File: src/rtl/bash_hash_bus_master.sv
// bash_hash_bus_master: register-bus initiator that runs one bash_hash job
// end to end (L, PREP, 32 X words, START, RDY poll, 16 Y words).
// Optional poll timeout with sticky err_o: define BASH_MASTER_TIMEOUT_EN.
// The register map is shared with the core through bash_hash_params_pkg.

package bash_hash_params_pkg;
    localparam int         BASH_XLEN       = 32;
    localparam logic [7:0] X_BASE          = 8'h00;
    localparam logic [7:0] Y_BASE          = 8'h80;
    localparam logic [7:0] L_ADDR          = 8'hC0;
    localparam logic [7:0] PREP_ADDR       = 8'hC4;
    localparam logic [7:0] START_ADDR      = 8'hC8;
    localparam logic [7:0] RDY_ACTIVE_ADDR = 8'hCC;
endpackage

module bash_hash_bus_master
    import bash_hash_params_pkg::*;
#(
    parameter int XLEN        = 32,
    parameter int ADDRLEN     = 8,
    parameter int TIMEOUT_CYC = 4096
) (
    input  logic               clk_i,
    input  logic               rst_i,
    input  logic               go_i,
    input  logic [XLEN-1:0]    l_i,
    input  logic [XLEN-1:0]    x_data_i,
    input  logic               x_valid_i,
    output logic               x_ready_o,
    output logic [XLEN-1:0]    y_data_o,
    output logic               y_valid_o,
    input  logic               y_ready_i,
    output logic               busy_o,
    output logic               done_o,
    output logic               err_o,
    output logic               en_o,
    output logic [3:0]         we_o,
    output logic [ADDRLEN-1:0] addr_o,
    output logic [XLEN-1:0]    wrdata_o,
    input  logic [XLEN-1:0]    rddata_i
);

    typedef enum logic [2:0] {
        S_IDLE, S_WR_L, S_PREP, S_WR_X, S_START, S_POLL, S_RD_Y, S_DONE
    } state_t;

    state_t             state_reg, state_next;
    logic [5:0]         xcnt_reg, xcnt_next;
    logic [4:0]         ycnt_reg, ycnt_next;
    logic [4:0]         ycnt_inc;
    // Bus outputs are registered: the *_next values describe the access
    // that happens in the cycle after the current edge.
    logic               en_reg, en_next;
    logic [3:0]         we_reg, we_next;
    logic [ADDRLEN-1:0] addr_reg, addr_next;
    logic [XLEN-1:0]    wrdata_reg, wrdata_next;
    logic [XLEN-1:0]    y_data_reg, y_data_next;
    logic               y_valid_reg, y_valid_next;
    logic               done_reg, done_next;
    logic               x_ready;

`ifdef BASH_MASTER_TIMEOUT_EN
    logic [31:0]        poll_cnt_reg, poll_cnt_next;
    logic               err_reg, err_next;
    assign err_o = err_reg;
`else
    logic               unused_cfg;
    assign unused_cfg = (TIMEOUT_CYC == 0);
    assign err_o = 1'b0;
`endif

    // A write in flight (en_reg) blocks the next X word: 1 word per 2 cycles.
    assign x_ready   = (state_reg == S_WR_X) && (xcnt_reg < 6'd32) && !en_reg;
    assign ycnt_inc  = ycnt_reg + 5'd1;

    assign x_ready_o = x_ready;
    assign y_data_o  = y_data_reg;
    assign y_valid_o = y_valid_reg;
    assign busy_o    = (state_reg != S_IDLE);
    assign done_o    = done_reg;
    assign en_o      = en_reg;
    assign we_o      = we_reg;
    assign addr_o    = addr_reg;
    assign wrdata_o  = wrdata_reg;

    // Next-state, counter and next-bus-access decode.
    always_comb begin
        state_next   = state_reg;
        xcnt_next    = xcnt_reg;
        ycnt_next    = ycnt_reg;
        en_next      = 1'b0;
        we_next      = 4'h0;
        addr_next    = '0;
        wrdata_next  = '0;
        y_data_next  = y_data_reg;
        y_valid_next = y_valid_reg;
        done_next    = 1'b0;
`ifdef BASH_MASTER_TIMEOUT_EN
        poll_cnt_next = poll_cnt_reg;
        err_next      = err_reg;
`endif
        case (state_reg)
            S_IDLE: begin
                if (go_i) begin
                    // The L write data register doubles as the latch of l_i.
                    state_next  = S_WR_L;
                    en_next     = 1'b1;
                    we_next     = 4'hF;
                    addr_next   = ADDRLEN'(L_ADDR);
                    wrdata_next = l_i;
`ifdef BASH_MASTER_TIMEOUT_EN
                    err_next    = 1'b0;
`endif
                end
            end
            S_WR_L: begin
                state_next = S_PREP;
                en_next    = 1'b1;
                we_next    = 4'hF;
                addr_next  = ADDRLEN'(PREP_ADDR);
            end
            S_PREP: begin
                state_next = S_WR_X;
                xcnt_next  = 6'd0;
            end
            S_WR_X: begin
                if (en_reg) begin
                    xcnt_next = xcnt_reg + 6'd1;
                    if (xcnt_reg == 6'd31) begin
                        state_next = S_START;
                        en_next    = 1'b1;
                        we_next    = 4'hF;
                        addr_next  = ADDRLEN'(START_ADDR);
                    end
                end else if (x_ready && x_valid_i) begin
                    en_next     = 1'b1;
                    we_next     = 4'hF;
                    addr_next   = ADDRLEN'(X_BASE) + ADDRLEN'({xcnt_reg, 2'b00});
                    wrdata_next = x_data_i;
                end
            end
            S_START: begin
                state_next = S_POLL;
                en_next    = 1'b1;
                addr_next  = ADDRLEN'(RDY_ACTIVE_ADDR);
`ifdef BASH_MASTER_TIMEOUT_EN
                poll_cnt_next = 32'd0;
`endif
            end
            S_POLL: begin
                // A poll read is on the bus in every POLL cycle.
`ifdef BASH_MASTER_TIMEOUT_EN
                poll_cnt_next = poll_cnt_reg + 32'd1;
`endif
                if (rddata_i[0]) begin
                    state_next = S_RD_Y;
                    ycnt_next  = 5'd0;
                    en_next    = 1'b1;
                    addr_next  = ADDRLEN'(Y_BASE);
`ifdef BASH_MASTER_TIMEOUT_EN
                end else if ((poll_cnt_reg + 32'd1) >= 32'(TIMEOUT_CYC)) begin
                    state_next = S_IDLE;
                    err_next   = 1'b1;
`endif
                end else begin
                    en_next   = 1'b1;
                    addr_next = ADDRLEN'(RDY_ACTIVE_ADDR);
                end
            end
            S_RD_Y: begin
                if (en_reg) begin
                    y_data_next  = rddata_i;
                    y_valid_next = 1'b1;
                end else if (y_valid_reg && y_ready_i) begin
                    y_valid_next = 1'b0;
                    ycnt_next    = ycnt_inc;
                    if (ycnt_reg == 5'd15) begin
                        state_next = S_DONE;
                        done_next  = 1'b1;
                    end else begin
                        en_next   = 1'b1;
                        addr_next = ADDRLEN'(Y_BASE) + ADDRLEN'({ycnt_inc, 2'b00});
                    end
                end
            end
            S_DONE: begin
                state_next = S_IDLE;
            end
            default: begin
                state_next = S_IDLE;
            end
        endcase
    end

    // State, counters and registered outputs; reset drops everything to idle.
    always_ff @(posedge clk_i or negedge rst_i) begin
        if (!rst_i) begin
            state_reg   <= S_IDLE;
            xcnt_reg    <= 6'd0;
            ycnt_reg    <= 5'd0;
            en_reg      <= 1'b0;
            we_reg      <= 4'h0;
            addr_reg    <= '0;
            wrdata_reg  <= '0;
            y_data_reg  <= '0;
            y_valid_reg <= 1'b0;
            done_reg    <= 1'b0;
        end else begin
            state_reg   <= state_next;
            xcnt_reg    <= xcnt_next;
            ycnt_reg    <= ycnt_next;
            en_reg      <= en_next;
            we_reg      <= we_next;
            addr_reg    <= addr_next;
            wrdata_reg  <= wrdata_next;
            y_data_reg  <= y_data_next;
            y_valid_reg <= y_valid_next;
            done_reg    <= done_next;
        end
    end

`ifdef BASH_MASTER_TIMEOUT_EN
    // Poll counter and sticky timeout flag.
    always_ff @(posedge clk_i or negedge rst_i) begin
        if (!rst_i) begin
            poll_cnt_reg <= 32'd0;
            err_reg      <= 1'b0;
        end else begin
            poll_cnt_reg <= poll_cnt_next;
            err_reg      <= err_next;
        end
    end
`endif

endmodule

File: config.mk
export PLATFORM = ihp-sg13g2
export DESIGN_NAME = bash_hash_bus_master
export DESIGN_NICKNAME = d
export VERILOG_FILES = /design/src/rtl/bash_hash_bus_master.sv
export SDC_FILE = /design/constraint.sdc
export NUM_CORES = 1
export LEC_CHECK = 0
export ABC_AREA = 1
export BUFFER_PORTS_ARGS = -buffer_cell sg13g2_buf_2
export CAP_MARGIN = 10
export CORE_ASPECT_RATIO = 0.75
export CORE_MARGIN = 17
export CORE_UTILIZATION = 48
export CTS_BUF_LIST = sg13g2_buf_16
export DETAILED_ROUTE_END_ITERATION = 6
export GPL_TIMING_DRIVEN = 0
export PLACE_DENSITY = 0.81
export RECOVER_POWER = 25
export SYNTH_ARGS = -nofsm -noshare
export SYNTH_HDL_FRONTEND = slang
export SYNTH_SLANG_ARGS = --single-unit
File: constraint.sdc
create_clock -name clk_i -period 1.3 [get_ports clk_i]
set_clock_uncertainty 0.2 [all_clocks]
set_input_delay 0.26 -clock clk_i [delete_from_list [all_inputs] [get_ports clk_i]]
set_output_delay 0.26 -clock clk_i [all_outputs]
set_load 0.005 [all_outputs]
File: ihp-sg13g2_excerpts/config.mk
# Some lines of ihp-sg13g2/config.mk
# The design's config.mk overrides what is set with ?=.
export DONT_USE_CELLS += \
sg13g2_lgcp_1 \
sg13g2_sighold \
sg13g2_slgcp_1 \
sg13g2_dfrbp_2
export IO_PLACER_V ?= Metal2
export IO_PLACER_H ?= Metal3
export CORE_MARGIN ?= 17.5
export PLACE_DENSITY ?= 0.65
export MIN_ROUTING_LAYER    ?= Metal2
export MAX_ROUTING_LAYER    ?= Metal5
File: ihp-sg13g2_excerpts/tech.lef
# Some lines of ihp-sg13g2/lef/sg13g2_tech.lef
LAYER Metal2
  TYPE ROUTING ;
  DIRECTION VERTICAL ;
  PITCH 0.48 ;
  WIDTH 0.20 ;
END Metal2
LAYER Metal3
  TYPE ROUTING ;
  DIRECTION HORIZONTAL ;
  PITCH 0.42 ;
  WIDTH 0.20 ;
END Metal3
LAYER Metal4
  TYPE ROUTING ;
  DIRECTION VERTICAL ;
  PITCH 0.48 ;
  WIDTH 0.20 ;
END Metal4
LAYER Metal5
  TYPE ROUTING ;
  DIRECTION HORIZONTAL ;
  PITCH 0.42 ;
  WIDTH 0.20 ;
END Metal5
# Some lines of ihp-sg13g2/lef/sg13g2_stdcell.lef
SITE CoreSite
  CLASS CORE ;
  SIZE 0.48 BY 3.78 ;
END CoreSite
File: ihp-sg13g2_excerpts/setRC.tcl
# Some lines of ihp-sg13g2/setRC.tcl
# kohm/um and pF/um, for estimates until the routed wires are extracted.
set_layer_rc -layer Metal2 -resistance 2.53519E-03 -capacitance 1.69121E-04
set_layer_rc -layer Metal3 -resistance 1.54329E-03 -capacitance 1.82832E-04
set_layer_rc -layer Metal4 -resistance 6.31424E-04 -capacitance 1.66454E-04
set_layer_rc -layer Metal5 -resistance 6.84051E-04 -capacitance 8.57431E-05
set_wire_rc -signal -resistance 2.07259E-03 -capacitance 1.73072E-04
set_wire_rc -clock -resistance 2.48603E-03 -capacitance 1.44812E-04
File: ihp-sg13g2_excerpts/cells.lib
/* Excerpt of the cell library that the flow read, with its values unchanged. It holds, for a
   selection of cell families, the type with the most total area after synthesis of the first run.
   Some cells of the worst setup path after layout of the first run are included. Some of that
   path's arcs have their delay table, with only the index points near the path's slews and loads.
   The other tables are samples, cut to their first index points. Other cells, attributes and tables
   are omitted. */
/* ihp-sg13g2/lib/sg13g2_stdcell_typ_1p20V_25C.lib */
library (sg13g2_stdcell_typ_1p20V_25C) {
  delay_model : table_lookup;
  capacitive_load_unit (1,pf);
  leakage_power_unit : "1pW";
  time_unit : "1ns";
  voltage_unit : "1V";
  nom_temperature : 25;
  nom_voltage : 1.2;
  operating_conditions (sg13g2_stdcell_typ_1p20V_25C) {
    process : 1;
    temperature : 25;
    voltage : 1.2;
  }
  power_lut_template (POWER_7x7ds1) {
    variable_1 : input_transition_time;
    variable_2 : total_output_net_capacitance;
  }
  lu_table_template (TIMING_DELAY_7x7ds1) {
    variable_1 : input_net_transition;
    variable_2 : total_output_net_capacitance;
  }
  power_lut_template (passive_POWER_7x1ds1) {
    variable_1 : input_transition_time;
  }
  cell (sg13g2_buf_1) {
    area : 7.2576;
    pin (X) {
      direction : "output";
      function : "A";
      timing () {
        related_pin : "A";
        timing_sense : positive_unate;
        timing_type : combinational;
        cell_fall (TIMING_DELAY_7x7ds1) {
          index_1 ("0.0186, 0.0966");
          index_2 ("0.001, 0.0234, 0.039");
          values ( \
            "0.0526983, 0.107891, 0.142774", \
            "0.0854813, 0.142136, 0.177085" \
          );
        }
      }
    }
    pin (A) {
      direction : "input";
      capacitance : 0.00226339;
    }
  }
  cell (sg13g2_buf_16) {
    area : 45.36;
    pin (X) {
      direction : "output";
      function : "A";
      timing () {
        related_pin : "A";
        timing_sense : positive_unate;
        timing_type : combinational;
        cell_fall (TIMING_DELAY_7x7ds1) {
          index_1 ("0.0186, 0.0966");
          index_2 ("0.001, 0.3744");
          values ( \
            "0.0631229, 0.12956", \
            "0.100157, 0.167888" \
          );
        }
      }
    }
    pin (A) {
      direction : "input";
      capacitance : 0.0170499;
    }
  }
  cell (sg13g2_buf_2) {
    area : 9.072;
    pin (X) {
      direction : "output";
      function : "A";
      timing () {
        related_pin : "A";
        timing_sense : positive_unate;
        timing_type : combinational;
        cell_rise (TIMING_DELAY_7x7ds1) {
          index_1 ("0.0966, 0.174");
          index_2 ("0.001, 0.0468");
          values ( \
            "0.0935084, 0.164723", \
            "0.117733, 0.190429" \
          );
        }
      }
    }
    pin (A) {
      direction : "input";
      capacitance : 0.00261926;
    }
  }
  cell (sg13g2_dfrbpq_1) {
    area : 48.9888;
    cell_leakage_power : 510.516;
    pin (Q) {
      direction : "output";
      function : "IQ";
    }
    pin (CLK) {
      direction : "input";
      capacitance : 0.00276968;
      internal_power () {
        rise_power (passive_POWER_7x1ds1) {
          index_1 ("0.0186, 0.0966, 0.174");
          values ( \
            "0.0110468, 0.0106605, 0.0106869" \
          );
        }
      }
    }
    pin (D) {
      direction : "input";
      capacitance : 0.00141962;
    }
    pin (RESET_B) {
      direction : "input";
      capacitance : 0.00508666;
    }
    ff (IQ,IQN) {
      clear : "RESET_B'";
      clocked_on : "CLK";
      next_state : "D";
    }
  }
  cell (sg13g2_dfrbpq_2) {
    area : 50.8032;
    pin (Q) {
      direction : "output";
      function : "IQ";
      timing () {
        related_pin : "CLK";
        timing_sense : non_unate;
        timing_type : rising_edge;
        cell_fall (TIMING_DELAY_7x7ds1) {
          index_1 ("0.0186, 0.0966");
          index_2 ("0.001, 0.0468");
          values ( \
            "0.166796, 0.229169", \
            "0.204373, 0.266674" \
          );
        }
      }
    }
    pin (CLK) {
      direction : "input";
      capacitance : 0.00277906;
    }
    pin (D) {
      direction : "input";
      capacitance : 0.00142328;
    }
    pin (RESET_B) {
      direction : "input";
      capacitance : 0.00513072;
    }
    ff (IQ,IQN) {
      clear : "RESET_B'";
      clocked_on : "CLK";
      next_state : "D";
    }
  }
  cell (sg13g2_mux2_1) {
    area : 18.144;
    cell_leakage_power : 246.339;
    pin (X) {
      direction : "output";
      function : "(!S*A0)+(S*A1)";
      internal_power () {
        related_pin : "S";
        rise_power (POWER_7x7ds1) {
          index_1 ("0.0186, 0.0966");
          index_2 ("0.001, 0.0234, 0.039");
          values ( \
            "0.00907677, 0.00945737, 0.00948487", \
            "0.00898543, 0.00934673, 0.00940513" \
          );
        }
      }
    }
    pin (A0) {
      direction : "input";
      capacitance : 0.00278055;
    }
    pin (A1) {
      direction : "input";
      capacitance : 0.00288461;
    }
    pin (S) {
      direction : "input";
      capacitance : 0.00505031;
    }
  }
  cell (sg13g2_nand2_1) {
    area : 7.2576;
    cell_leakage_power : 81.2456;
    pin (Y) {
      direction : "output";
      function : "!(A*B)";
    }
    pin (A) {
      direction : "input";
      capacitance : 0.00288593;
    }
    pin (B) {
      direction : "input";
      capacitance : 0.00297812;
    }
  }
  cell (sg13g2_nand2_2) {
    area : 10.8864;
    pin (Y) {
      direction : "output";
      function : "!(A*B)";
      timing () {
        related_pin : "B";
        timing_sense : negative_unate;
        timing_type : combinational;
        cell_fall (TIMING_DELAY_7x7ds1) {
          index_1 ("0.0186, 0.0966");
          index_2 ("0.001, 0.0468, 0.078");
          values ( \
            "0.0335398, 0.133185, 0.199677", \
            "0.0573555, 0.170153, 0.237361" \
          );
        }
      }
    }
    pin (A) {
      direction : "input";
      capacitance : 0.00559162;
    }
    pin (B) {
      direction : "input";
      capacitance : 0.00571313;
    }
  }
  cell (sg13g2_nor3_2) {
    area : 16.3296;
    pin (Y) {
      direction : "output";
      function : "!(A+B+C)";
      timing () {
        related_pin : "C";
        timing_sense : negative_unate;
        timing_type : combinational;
        cell_rise (TIMING_DELAY_7x7ds1) {
          index_1 ("0.0186, 0.0966");
          index_2 ("0.001, 0.0468");
          values ( \
            "0.0462979, 0.253526", \
            "0.0695274, 0.282839" \
          );
        }
      }
    }
    pin (A) {
      direction : "input";
      capacitance : 0.00575969;
    }
    pin (B) {
      direction : "input";
      capacitance : 0.0057518;
    }
    pin (C) {
      direction : "input";
      capacitance : 0.00557185;
    }
  }
  cell (sg13g2_o21ai_1) {
    area : 9.072;
    pin (Y) {
      direction : "output";
      function : "!((A1+A2)*B1)";
      timing () {
        related_pin : "A2";
        timing_sense : negative_unate;
        timing_type : combinational;
        cell_rise (TIMING_DELAY_7x7ds1) {
          index_1 ("0.0186, 0.0966, 0.174");
          index_2 ("0.001, 0.0234");
          values ( \
            "0.0584838, 0.216364", \
            "0.0878974, 0.251992", \
            "0.108542, 0.286795" \
          );
        }
      }
    }
    pin (A1) {
      direction : "input";
      capacitance : 0.00337155;
    }
    pin (A2) {
      direction : "input";
      capacitance : 0.0033406;
    }
    pin (B1) {
      direction : "input";
      capacitance : 0.00320963;
    }
  }
}
## Word-level counts from Yosys, hierarchy flattened

Cells that the tools add are included.

- $add $sub $neg: 3
- Magnitude comparators: 1
- Equal/unequal tests: 16
- Mux-type cells: 46
- Reduce and logical (&&, ||, !) cells: 16

Operators with widths:

| kind | number |
|---|---|
| $mux W32 | 3 |
| $pmux W32 S2 | 1 |
| $mux W8 | 7 |
| $pmux W8 S6 | 1 |
| $pmux W3 S8 | 1 |
| $mux W3 | 7 |
| $mux W4 | 4 |
| $mux W5 | 3 |
| $mux W1 | 13 |
| $eq A3 B3 Y1 const B | 4 |
| $ne A2 B2 Y1 const B | 6 |
| $pmux W4 S3 | 1 |
| $pmux W6 S2 | 1 |
| $pmux W5 S2 | 1 |
| $add A8 B7 Y8 const A | 1 |
| $mux W7 | 1 |
| $reduce_and A7 Y1 | 1 |
| $add A6 B1 Y6 const B | 1 |
| $eq A3 B2 Y1 const B | 2 |
| $eq A6 B5 Y1 const B | 1 |
| $lt A6 B6 Y1 const B | 1 |
| $mux W6 | 1 |
| $reduce_and A2 Y1 | 3 |
| $reduce_bool A2 Y1 | 3 |
| other kinds (11) | 14 |

- Bits in registers: 93
- Input bits: 101
- Output and inout bits: 82
- Word-level logic and storage cells: 92

## Longest topological paths before layout

Gate-level depths: netlist of the first run.

- Word-level depth: 7
- Gate-level depth with buffers: 9
- Depth with buffers taken out: 8

## Least setup slack after synthesis of the first run

No wires, ideal clock.

- Path kind: register to register
- From: register state_reg[1]
- To: register addr_reg[4] (netlist: addr_o[4])
- Library setup time: 0.127 ns
- Data arrival time: 0.851 ns
- Data required time: 0.973 ns
- Path slack: 0.122 ns
- Stages on the path, launching flop included: 8
- Buffers on the path: 1
- Clock period less this slack: 1.178 ns
- Cells stage by stage: dfrbpq_1 inv_4 nor2_2 nand2_2 nor3_2 nand2_2 buf_8 o21ai_1

- Longest elaborated chain between the ends: 7
- Elaborated cells on any way between the ends: 12
- Those cells by class: eq/ne: 5; mux: 3; reduce/logical: 4

RTL lines:

| element | line | RTL |
|---|---|---|
| start: declaration | 47 | `state_t state_reg, state_next;` |
| start signal: assignment | 209 | `state_reg <= state_next;` |
| $eq A3 B2 Y1 | 73 | `assign x_ready = (state_reg == S_WR_X) && (xcnt_reg < 6'd32) && !en_reg;` |
| $logic_and A1 B1 Y1 (2 in series) | 73 |  |
| via x_ready_o | 29 | `output logic x_ready_o,` |
| $logic_and A1 B1 Y1 | 135 | `end else if (x_ready && x_valid_i) begin` |
| $mux W8 | 135 |  |
| $mux W8 | 127 | `if (en_reg) begin` |
| $pmux W8 S6 | 102 | `case (state_reg)` |
| via addr_next[4] | 55 | `logic [ADDRLEN-1:0] addr_reg, addr_next;` |
| end signal: assignment | 214 | `addr_reg <= addr_next;` |
| end: declaration | 55 |  |

The timed path passes the listed nets, and every way through them passes these cells.
A chain may end at the register's enable or synchronous reset.

## Final worst setup path of the first run

- From: register state_reg[2]
- To: register wrdata_reg[21] (netlist: wrdata_o[21])

- Longest elaborated chain between the ends: 7
- Elaborated cells on any way between the ends: 8
- Those cells by class: eq/ne: 1; mux: 3; reduce/logical: 4

RTL lines:

| element | line | RTL |
|---|---|---|
| $eq A3 B2 Y1 | 73, 102 |  |
| $logic_and A1 B1 Y1 (2 in series) | 73 |  |
| $logic_and A1 B1 Y1 | 135 |  |
| $mux W32 | 135 |  |
| $mux W32 | 127 |  |
| $pmux W32 S2 (*) | 102 |  |
| via wrdata_next[21] | 56 | `logic [XLEN-1:0] wrdata_reg, wrdata_next;` |
| end signal: assignment | 215 | `wrdata_reg <= wrdata_next;` |
| end: declaration | 56 |  |

The timed path passes the listed nets; every way through them passes the cells marked *.

## Use of the excerpt's cells after synthesis of the first run

Instances and area:

| library cell | number | area of all instances (µm²) |
|---|---|---|
| dfrbpq_1 | 88 | 4311.0 |
| mux2_1 | 32 | 580.6 |
| nand2_1 | 63 | 457.2 |
| o21ai_1 | 43 | 390.1 |
| nor3_2 | 4 | 65.3 |
| buf_1 | 8 | 58.1 |
| buf_2 | 5 | 45.4 |
| nand2_2 | 2 | 21.8 |
| types not in the excerpt (14) | 112 | 843.7 |
| total | 357 | 6773.2 |

## Cell delays on the worst setup path of the routed design of the first run

With extracted wires. A load is pins plus wire; the timer also models wire resistance, so a delay can differ from the table's value at that load.

- Path kind: register to register
- Clock arrival at the launching flip-flop: 0.2093 ns

Arc by arc:

| library cell | timing arc | edge in and out | wire delay to the input (ns) | input slew (ns) | load capacitance (pF) | arc delay (ns) | arrival at the output (ns) |
|---|---|---|---|---|---|---|---|
| dfrbpq_2 | CLK -> Q | rise -> fall | 0.0000 | 0.0249 | 0.0270 | 0.2049 | 0.4142 |
| nor2_2 | A -> Y | fall -> rise | 0.0004 | 0.0538 | 0.0128 | 0.0868 | 0.5014 |
| nand2_2 | A -> Y | rise -> fall | 0.0002 | 0.0702 | 0.0137 | 0.0732 | 0.5748 |
| nor3_2 | C -> Y | fall -> rise | 0.0002 | 0.0586 | 0.0102 | 0.1003 | 0.6753 |
| buf_2 | A -> X | rise -> rise | 0.0001 | 0.1032 | 0.0093 | 0.1084 | 0.7838 |
| nand2_2 | B -> Y | rise -> fall | 0.0002 | 0.0334 | 0.0090 | 0.0558 | 0.8398 |
| buf_8 | A -> X | fall -> fall | 0.0000 | 0.0418 | 0.0586 | 0.0935 | 0.9333 |
| buf_16 | A -> X | fall -> fall | 0.0024 | 0.0372 | 0.0223 | 0.0757 | 1.0114 |
| buf_16 | A -> X | fall -> fall | 0.0004 | 0.0207 | 0.0396 | 0.0709 | 1.0827 |
| buf_1 | A -> X | fall -> fall | 0.0005 | 0.0231 | 0.0036 | 0.0609 | 1.1441 |
| o21ai_1 | A2 -> Y | fall -> rise | 0.0000 | 0.0213 | 0.0028 | 0.0723 | 1.2164 |

- Data arrival time: 1.2164 ns
- Data required time: 1.1813 ns
- Path slack: -0.0351 ns

==> impl_metrics.tcl, run 1 <==
set metrics [dict create \
    regArea_um2 4320 \
    clock_path_buffers 2 \
    syn_to_final_growth_pct 49.6 \
    synth_area_leader_cell "dfrbpq_1" \
    multi_input_area_um2 2050 \
    worstSkewPairLatency_ns 0.21 \
    wl_metal2_mm 9.57 \
    row_count 26 \
    dieArea_um2 23400 \
    critPathRequiredTime_ns 1.18 \
    clk_pin_slew_ns 0.02 \
    tritoncts "done" \
    num_tap_cells 0 \
    vias 3569 \
    setup_slack_ns -0.0351 \
    vias_per_cell 5.64 \
    max_slew_margin 0.898 \
    ant_nets 0 \
    fin_crit_ns 1.34 \
    fill_cells 546 \
    tightest_slew_ns 0.257 \
    rsz0062_at_grt "yes" \
    status "finished with violations" \
    die_w_um 171 \
    slew_violations 0 \
    finish.net_count 728 \
    antenna_found_initial 0 \
    yosysMostFrequentCell "dfrbpq_1" \
    syn_area_um2 6770 \
    ys_seq_elements 88 \
    htree_levels 4 \
    grt_overflow_total 0 \
    wl_per_cell_um 29.1 \
    root_buffer "buf_16" \
    critPathArrivalTime_ns 1.22 \
    drc_errors 0 \
    r2r_end "wrdata_o[21]" \
    core_area_um2 13400 \
    synth.distinct_cells 22 \
    io_pins 183 \
    portBuffers 179 \
    hold_class "input pin to flip-flop" \
    synth_common_cells "dfrbpq_1, nand2_1, inv_1" \
    worst_setup_path_start_kind "flip-flop" \
    yosys_most_used_dff "dfrbpq_1" \
    end_kind "flip-flop" \
    yosysTopAreaCellShare 0.636 \
    violations "fanout limit, setup timing" \
    min_period_over_period 1.03 \
    worstSetupPathType "flip-flop to flip-flop" \
    die_h_um 137 \
    grt_pass1_wl_mm 26.5 \
    start_util 0.504 \
    setup_viol 14 \
    power.density_nw_per_um2 1050 \
    total_power_mw 10.6 \
    postSynthAreaPerCell_um2 19.0 \
    ir_drop_mv 9.52 \
    drt_iter0_drc 274 \
    path_max_fanout 8 \
    crit_chain "nor2_2 > nand2_2 > nor3_2 > buf_2 > nand2_2 > buf_8 > buf_16 > buf_16 > buf_1 > o21ai_1" \
    antenna_cells 0 \
    clock_sinks 88 \
    place_congestion 0.598 \
    routed_wl_mm 18.4 \
    worst_path_max_delay_cell "dfrbpq_2" \
    hold_viol_final 0 \
    grt_pass1_vias 3535 \
    drv_cap 0 \
    dr.pass1.iters 4 \
    dpl.hpwl_mm 13.3 \
    synth_warnings 1 \
    clock.fmax_mhz 749 \
    fin_tns_setup_ns -0.231 \
    cts_buffers 17 \
    ys_seq_area_frac 0.636 \
    grt.total_usage 0.101 \
    min_from "l_i[12]" \
    drv_fanout 1 \
    grt_max_degree 17 \
    whs_path_depth 3 \
    wl_metal3_mm 7.98 \
    leakagePower_nw 304 \
    ff2ff_path_depth 10 \
    slowest_delay_ns 0.20 \
    worst-r2r-setup-slack_ns -0.04 \
    synth_area_leaders "dfrbpq_1, mux2_1, nand2_1" \
    wl_metal4_um 817 \
    reg2reg_from "state_reg[2]" \
    hold_path_end "wrdata_o[12]" \
    syn_inst 357 \
    drive_above_1_share 0.387 \
]
per-layer routing:
layer	track usage	part of all wire	vias to the layer above
Metal5	0	0.0017	-
Metal2	0.257	0.52	1676
Metal3	0.156	0.43	125
Metal1	-	-	1766
Metal4	0.00206	0.044	2
placed cells by master (no fill, tap or decap), types with 4 or more instances in the layout:
| cell | netlist | layout |
|---|---|---|
| dfrbpq_1 | 88 | 85 |
| nand2_1 | 63 | 49 |
| o21ai_1 | 43 | 43 |
| mux2_1 | 32 | 32 |
| nor2_2 | 2 | 7 |
| nand4_1 | 5 | 5 |
| nor3_2 | 4 | 6 |
| nand3_1 | 12 | 12 |
| buf_16 | 0 | 19 |
| nor2_1 | 14 | 9 |
| buf_1 | 8 | 76 |
| inv_2 | 0 | 4 |
| buf_2 | 5 | 167 |
| inv_1 | 59 | 63 |
| nand2_2 | 2 | 16 |
| buf_8 | 3 | 15 |
| a21oi_1 | 8 | 6 |
| buf_4 | 0 | 4 |
what timing repair did:
item / CTS / global route
setup endpoints to repair: 78 / 71
pin swaps: 9 / 18
resized for setup: 33 / 43
setup buffers: 23 / 27
hold buffers: 0 / 1
hold endpoints to repair: 0 / 1
how the worst max path moves through the flow:
stage | from | endpoint | slack (ns) | cells after the start
after floorplan | state_reg[1] | addr_o[4] | 0.12 | 7
after detailed placement | state_reg[1] | wrdata_o[25] | -0.31 | 8
after CTS | state_reg[1] | x_ready_o | -0.07 | 6
after global routing | state_reg[1] | wrdata_o[25] | -0.13 | 10
after global placement | rst_i | y_data_o[12] | -0.48 | 1
final | state_reg[2] | wrdata_o[21] | -0.04 | 10
cells by family (layout without fill, tap and decap cells):
logic type / count (synthesis) / count (layout) / synth area share
multiplexers: 32 / 32 / 0.0857
other: 1 / 3 / 0.00107
AO/OA/AOI/OAI: 52 / 52 / 0.0705
flip-flops: 88 / 88 / 0.636
AND/OR/NAND/NOR: 108 / 108 / 0.132
buffers and inverters: 76 / 350 / 0.0747
power by group:
part	total (mW)	internal (mW)	switching [mW]
clock network	2.75	1.90	0.849
logic	2.60	1.38	1.22
registers	5.26	4.94	0.318
worst max-delay path, delay by kind of cell, from the launching register on:
| kind | cells | cell delay [ns] |
|---|---|---|
| AO/OA/AOI/OAI | 1 | 0.07 |
| AND/OR/NAND/NOR | 4 | 0.32 |
| flip-flops | 1 | 0.20 |
| buffers and inverters | 5 | 0.41 |
cell type report:
| type | count | share of cell area |
|---|---|---|
| sequential | 88 | 0.426 |
| timing repair buffer | 249 | 0.231 |
| multi-input combinational | 192 | 0.203 |
| clock buffer | 17 | 0.0761 |
| inverter | 60 | 0.0335 |
| buffer | 16 | 0.0245 |
| clock inverter | 8 | 0.00430 |
| tie | 3 | 0.00215 |
metrics by stage:
step / utilization / cells / setup slack (ns) / hold slack, ns / instance area (µm²)
after floorplan: - / 359 / 0.122 / 0.0456 / 6790
after global placement: 0.626 / 538 / -0.480 / 0.0642 / 8410
after detailed placement: 0.639 / 562 / -0.307 / 0.0576 / 8590
after CTS: 0.723 / 610 / -0.0673 / 0.00101 / 9730
after global routing: 0.754 / 633 / -0.127 / 0.00248 / 10100
final: 0.754 / 633 / -0.0351 / 0.0163 / 10100
Note: power is estimated with default switching activity, not from simulation.
==> run 2, diff against run 1 <==
--- a/config.mk
+++ b/config.mk
@@ -10,11 +10,11 @@
 export CAP_MARGIN = 10
 export CORE_ASPECT_RATIO = 0.75
 export CORE_MARGIN = 17
-export CORE_UTILIZATION = 48
+export CORE_UTILIZATION = 43
 export CTS_BUF_LIST = sg13g2_buf_16
 export DETAILED_ROUTE_END_ITERATION = 6
 export GPL_TIMING_DRIVEN = 0
-export PLACE_DENSITY = 0.81
+export PLACE_DENSITY = 0.77
 export RECOVER_POWER = 25
 export SYNTH_ARGS = -nofsm -noshare
 export SYNTH_HDL_FRONTEND = slang
==> constraint.sdc (replaced) <==
create_clock -name clk_i -period 1.2 [get_ports clk_i]
set_clock_uncertainty 0.2 [all_clocks]
set_input_delay 0.24 -clock clk_i [delete_from_list [all_inputs] [get_ports clk_i]]
set_output_delay 0.24 -clock clk_i [all_outputs]
set_load 0.005 [all_outputs]
==> impl_metrics.tcl, run 2 (synthesis gave the netlist of run 1 again) <==
set metrics [dict create \
    p_switching_mw 2.62 \
    row_count 28 \
    worstSkewPairLatency_ns 0.23 \
    min_period_over_period 1.08 \
    wl_per_cell_um 28.2 \
    die_w_um 179 \
    place_congestion 0.593 \
    die_h_um 143 \
    hold_viol_final 0 \
    drt_iter0_drc 326 \
    portBuffers 179 \
    final_cell_mix "buf_2, dfrbpq_1, inv_1, dlygate4sd3_1, buf_1" \
    dieArea_um2 25500 \
    max_slew_margin 0.902 \
    drive_above_1_share 0.412 \
    drc_errors 0 \
    fill_cells 594 \
    post-route-cell-area_um2 11400 \
    grt_pass1_vias 3722 \
    stdcell_count 689 \
    drv_fanout 1 \
    worstSetupPathType "flip-flop to output port" \
    antenna_found_initial 0 \
    vias 3791 \
    worst_setup_path_start_kind "flip-flop" \
    grt_max_degree 17 \
    finish.net_count 784 \
    critPathRequiredTime_ns 0.76 \
    fin_crit_ns 1.30 \
    grt.total_usage 0.0944 \
    drv_cap 0 \
    io_pins 183 \
    end_kind "output port" \
    root_buffer "buf_16" \
    grt_overflow_total 0 \
    htree_levels 4 \
    antenna_cells 0 \
    dr.pass1.iters 4 \
    preCtsSetupSlack_ns -0.513 \
    ant_nets 0 \
    wl_metal2_mm 10.3 \
    power.density_nw_per_um2 1030 \
    placed_area_um2 8580 \
    hold_class "input pin to flip-flop" \
    tightest_slew_ns 0.247 \
    p_int_mw 9.15 \
    num_tap_cells 0 \
    core_area_um2 15300 \
    syn_to_final_growth_pct 68.6 \
    start_util 0.443 \
    slew_violations 0 \
    worst-r2r-setup-slack_ns -0.08 \
    clockPowerShare 0.254 \
    seqPwrFrac 0.483 \
    wl_metal4_um 977 \
    grt_pass1_wl_mm 26.9 \
    clock_sinks 88 \
    p_sw_frac 0.222 \
    clock_path_buffers 2 \
    vias_per_cell 5.50 \
    wl_metal3_mm 8.11 \
    setup_viol 72 \
    clock.fmax_mhz 770 \
    critPathArrivalTime_ns 0.86 \
    tritoncts "done" \
    violations "fanout limit, setup timing" \
    place_inst 561 \
    setup_slack_ns -0.0988 \
    dpl.hpwl_mm 13.0 \
    path_max_fanout 3 \
    comb_power_share 0.263 \
    ir_drop_mv 10.1 \
    clk_pin_slew_ns 0.02 \
    leakagePower_nw 372 \
    layout_commonest_cell "buf_2" \
    cts_buffers 17 \
    status "finished with violations" \
    routed_wl_mm 19.4 \
    rsz0062_at_grt "yes" \
]
==> run 2: cell types whose count changed in the layout (fill, tap and decap cells not counted), sizes merged <==
cell,before,now
buf,281,279
dlygate4sd3,1,59
==> run 2: metrics by stage <==
step,hold slack [ns],power (mW),util,setup TNS [ns]
2_1_floorplan,0.0456,6.66,-,0
3_3_place_gp,0.0620,7.79,0.550,-52.43
3_5_place_dp,0.0540,7.89,0.561,-20.92
4_1_cts,0.00191,11.3,0.705,-2.86
5_1_grt,0.00365,12.2,0.747,-9.54
6_report,0.00426,11.8,0.747,-3.02
==> run 2: what timing repair did <==
item | CTS | global route
setup buffers | 31 | 21
pin swaps | 12 | 17
hold buffers | 51 | 8
resized for setup | 61 | 50
hold endpoints to repair | 28 | 8
endpoints found under the setup margin | 89 | 87
==> run 2: power groups by stage <==
stage | clock, mW | combinational [mW] | sequential, mW
floorplan | 0 | 0.994 | 5.66
global placement | 0 | 2.13 | 5.66
detailed placement | 0 | 2.19 | 5.70
CTS | 3.02 | 2.65 | 5.67
global route | 3.13 | 3.33 | 5.76
finish | 2.99 | 3.09 | 5.68
==> run 2: path summary, 6_finish.rpt <==
check / startpoint / endpoint / cells past startpoint
min reg2reg: ycnt_reg[4] / done_o / 1
min in group asynchronous: rst_i / y_data_o[20] / 2
min: l_i[23] / wrdata_o[23] / 3
max: state_reg[1] / x_ready_o / 6
max reg2reg: state_reg[1] / addr_o[6] / 11
max in group asynchronous: rst_i / wrdata_o[6] / 5
==> run 2: layout make-up <==
cell class	count	area [µm²]	area share
plain buffers	16	348	0.0305
clock buffers	17	771	0.0675
clock inverters	8	43.5	0.00381
inverters	60	336	0.0294
multi-input cells	192	2100	0.184
flip-flops and latches	88	4320	0.378
tie cells	3	21.8	0.00191
repair buffers	305	3480	0.305
==> run 2: metal layers <==
| layer | vias up | global-route usage | part of all wire |
|---|---|---|---|
| Metal1 | 1873 | - | - |
| Metal2 | 1762 | 0.243 | 0.53 |
| Metal3 | 156 | 0.143 | 0.42 |
| Metal4 | 0 | 0.00359 | 0.050 |
| Metal5 | - | 0 | 0 |
==> run 2: worst max-delay path: stages, from the launching register on <==
cell and delay [ns]:
dfrbpq_2 0.19, inv_4 0.03, nor2_2 0.07, nand2_2 0.07, nor3_2 0.12, buf_1 0.10, buf_2 0.08
==> run 3, diff against run 2 <==
--- a/config.mk
+++ b/config.mk
@@ -14,8 +14,9 @@
 export CTS_BUF_LIST = sg13g2_buf_16
 export DETAILED_ROUTE_END_ITERATION = 6
 export GPL_TIMING_DRIVEN = 0
-export PLACE_DENSITY = 0.77
+export PLACE_DENSITY = 0.81
 export RECOVER_POWER = 25
+export SLEW_MARGIN = 10
 export SYNTH_ARGS = -nofsm -noshare
 export SYNTH_HDL_FRONTEND = slang
 export SYNTH_SLANG_ARGS = --single-unit
==> impl_metrics.tcl, run 3 (synthesis gave the netlist of run 1 again) <==
set metrics [dict create \
    syn_to_final_growth_pct 65.9 \
    wl_metal2_mm 11.4 \
    root_buffer "buf_16" \
    io_pins 183 \
    dr.pass1.iters 4 \
    portBuffers 179 \
    ir_drop_mv 17.4 \
    clk_pin_slew_ns 0.02 \
    crit_top_cell "buf_8" \
    place_congestion 0.580 \
    core_area_um2 15300 \
    fin_crit_ns 1.37 \
    fin_tns_setup_ns -6.97 \
    finish.net_count 775 \
    wl_per_cell_um 30.1 \
    vias_per_cell 5.53 \
    tritoncts "done" \
    drt_iter0_drc 380 \
    tightest_slew_ns 0.246 \
    fill_cells 618 \
    wl_metal4_mm 1.03 \
    min_period_over_period 1.14 \
    critPathArrivalTime_ns 1.25 \
    grt.total_usage 0.104 \
    grt_pass1_wl_mm 28.9 \
    drv_fanout 1 \
    num_tap_cells 0 \
    dpl.hpwl_mm 13.3 \
    drc_errors 0 \
    dieArea_um2 25500 \
    grt_overflow_total 0 \
    grt_max_degree 17 \
    total_power_mw 12.0 \
    worst_path_max_delay_cell "dfrbpq_2" \
    row_count 28 \
    htree_levels 4 \
    start_util 0.443 \
    leakagePower_nw 376 \
    post-route-cell-area_um2 11200 \
    status "finished with violations" \
    critPathRequiredTime_ns 1.08 \
    clock_path_buffers 2 \
    max_slew_margin 0.902 \
    setup_viol 80 \
    ant_nets 0 \
    setup_slack_ns -0.166 \
    power.density_nw_per_um2 1060 \
    die_h_um 143 \
    worstSkewPairLatency_ns 0.21 \
    placed_area_um2 8590 \
    slew_violations 0 \
    worstSetupPathType "flip-flop to flip-flop" \
    layout_commonest_cell "buf_2" \
    crit_chain "buf_1 > buf_8 > buf_8 > nor2_2 > inv_2 > nand2b_1 > nand2_2 > a221oi_1 > buf_2 > o21ai_1" \
    clock.fmax_mhz 732 \
    vias 3762 \
    regArea_um2 4320 \
    grt_pass1_vias 3776 \
    path_max_fanout 3 \
    antenna_cells 0 \
    wl_metal3_mm 8.04 \
    hold_class "input pin to flip-flop" \
    slowest_delay_ns 0.19 \
    worst_setup_path_start_kind "flip-flop" \
    multi_input_area_um2 2080 \
    antenna_found_initial 0 \
    cts_buffers 17 \
    hold_viol_final 0 \
    rsz0062_at_grt "yes" \
    drv_cap 0 \
    final_cell_mix "buf_2, dfrbpq_1, buf_1, inv_1, o21ai_1" \
    drive_above_1_share 0.381 \
    die_w_um 179 \
    end_kind "flip-flop" \
    routed_wl_mm 20.5 \
    clock_sinks 88 \
    violations "fanout limit, setup timing" \
]
## run 3: cell count changes in the layout (fill, tap and decap cells not counted), sizes merged
cell	change
buf	+8
dlygate4sd3	-17
## run 3: metal layers
| layer | track usage | share of wire | up-vias |
|---|---|---|---|
| Metal3 | 0.143 | 0.39 | 151 |
| Metal1 | - | - | 1851 |
| Metal2 | 0.287 | 0.56 | 1760 |
| Metal5 | 0 | 0 | - |
| Metal4 | 0.00269 | 0.050 | 0 |
## run 3: area by class of cell
cell class                      count  area share
Clock buffer                       17      0.0686
Buffer                             15      0.0312
Multi-Input combinational cell    192       0.185
Timing Repair Buffer              297       0.295
Inverter                           60      0.0302
Clock inverter                      8     0.00388
Tie cell                            3     0.00194
Sequential cell                    88       0.384
## run 3: critical path, delay by kind of cell (launching register included)
family | cells | cell delay [ns]
AO/OA/AOI/OAI | 2 | 0.21
flip-flops | 1 | 0.19
buffers and inverters | 5 | 0.41
AND/OR/NAND/NOR | 3 | 0.22
## run 3: stage by stage
step / hold slack [ns] / std cells / util / setup slack, ns
global placement: 0.0647 / 538 / 0.550 / -0.557
CTS: 0.000145 / 672 / 0.719 / -0.143
global route: 0.00700 / 680 / 0.735 / -0.254
floorplan: 0.0456 / 359 / - / 0.0219
finish: 0.00118 / 680 / 0.735 / -0.166
detailed placement: 0.0685 / 563 / 0.562 / -0.385
## run 3: repair_timing
| item | 4_1_cts | 5_1_grt |
|---|---|---|
| hold buffers | 42 | 0 |
| setup buffers | 44 | 16 |
| setup endpoints to repair | 98 | 93 |
| resized for setup | 81 | 33 |
| endpoints found under the hold margin | 26 | 0 |
| pin swaps | 12 | 15 |
## run 3: worst paths after layout
path | from | end | slack [ns] | cells after the start
setup / recovery | state_reg[1] | ycnt_reg[0] | -0.17 | 10
hold / removal | l_i[30] | wrdata_o[30] | 0.001 | 3
setup reg to reg | state_reg[1] | ycnt_reg[0] | -0.17 | 10
hold reg to reg | ycnt_reg[4] | done_o | 0.07 | 1
max in group asynchronous | rst_i | y_data_o[14] | 0.01 | 5
min in group asynchronous | rst_i | state_reg[1] | 0.40 | 3
## run 3: report_power, final
group | internal, mW | switching, mW
logic | 1.80 | 1.44
registers | 5.35 | 0.362
clock network | 2.06 | 0.942
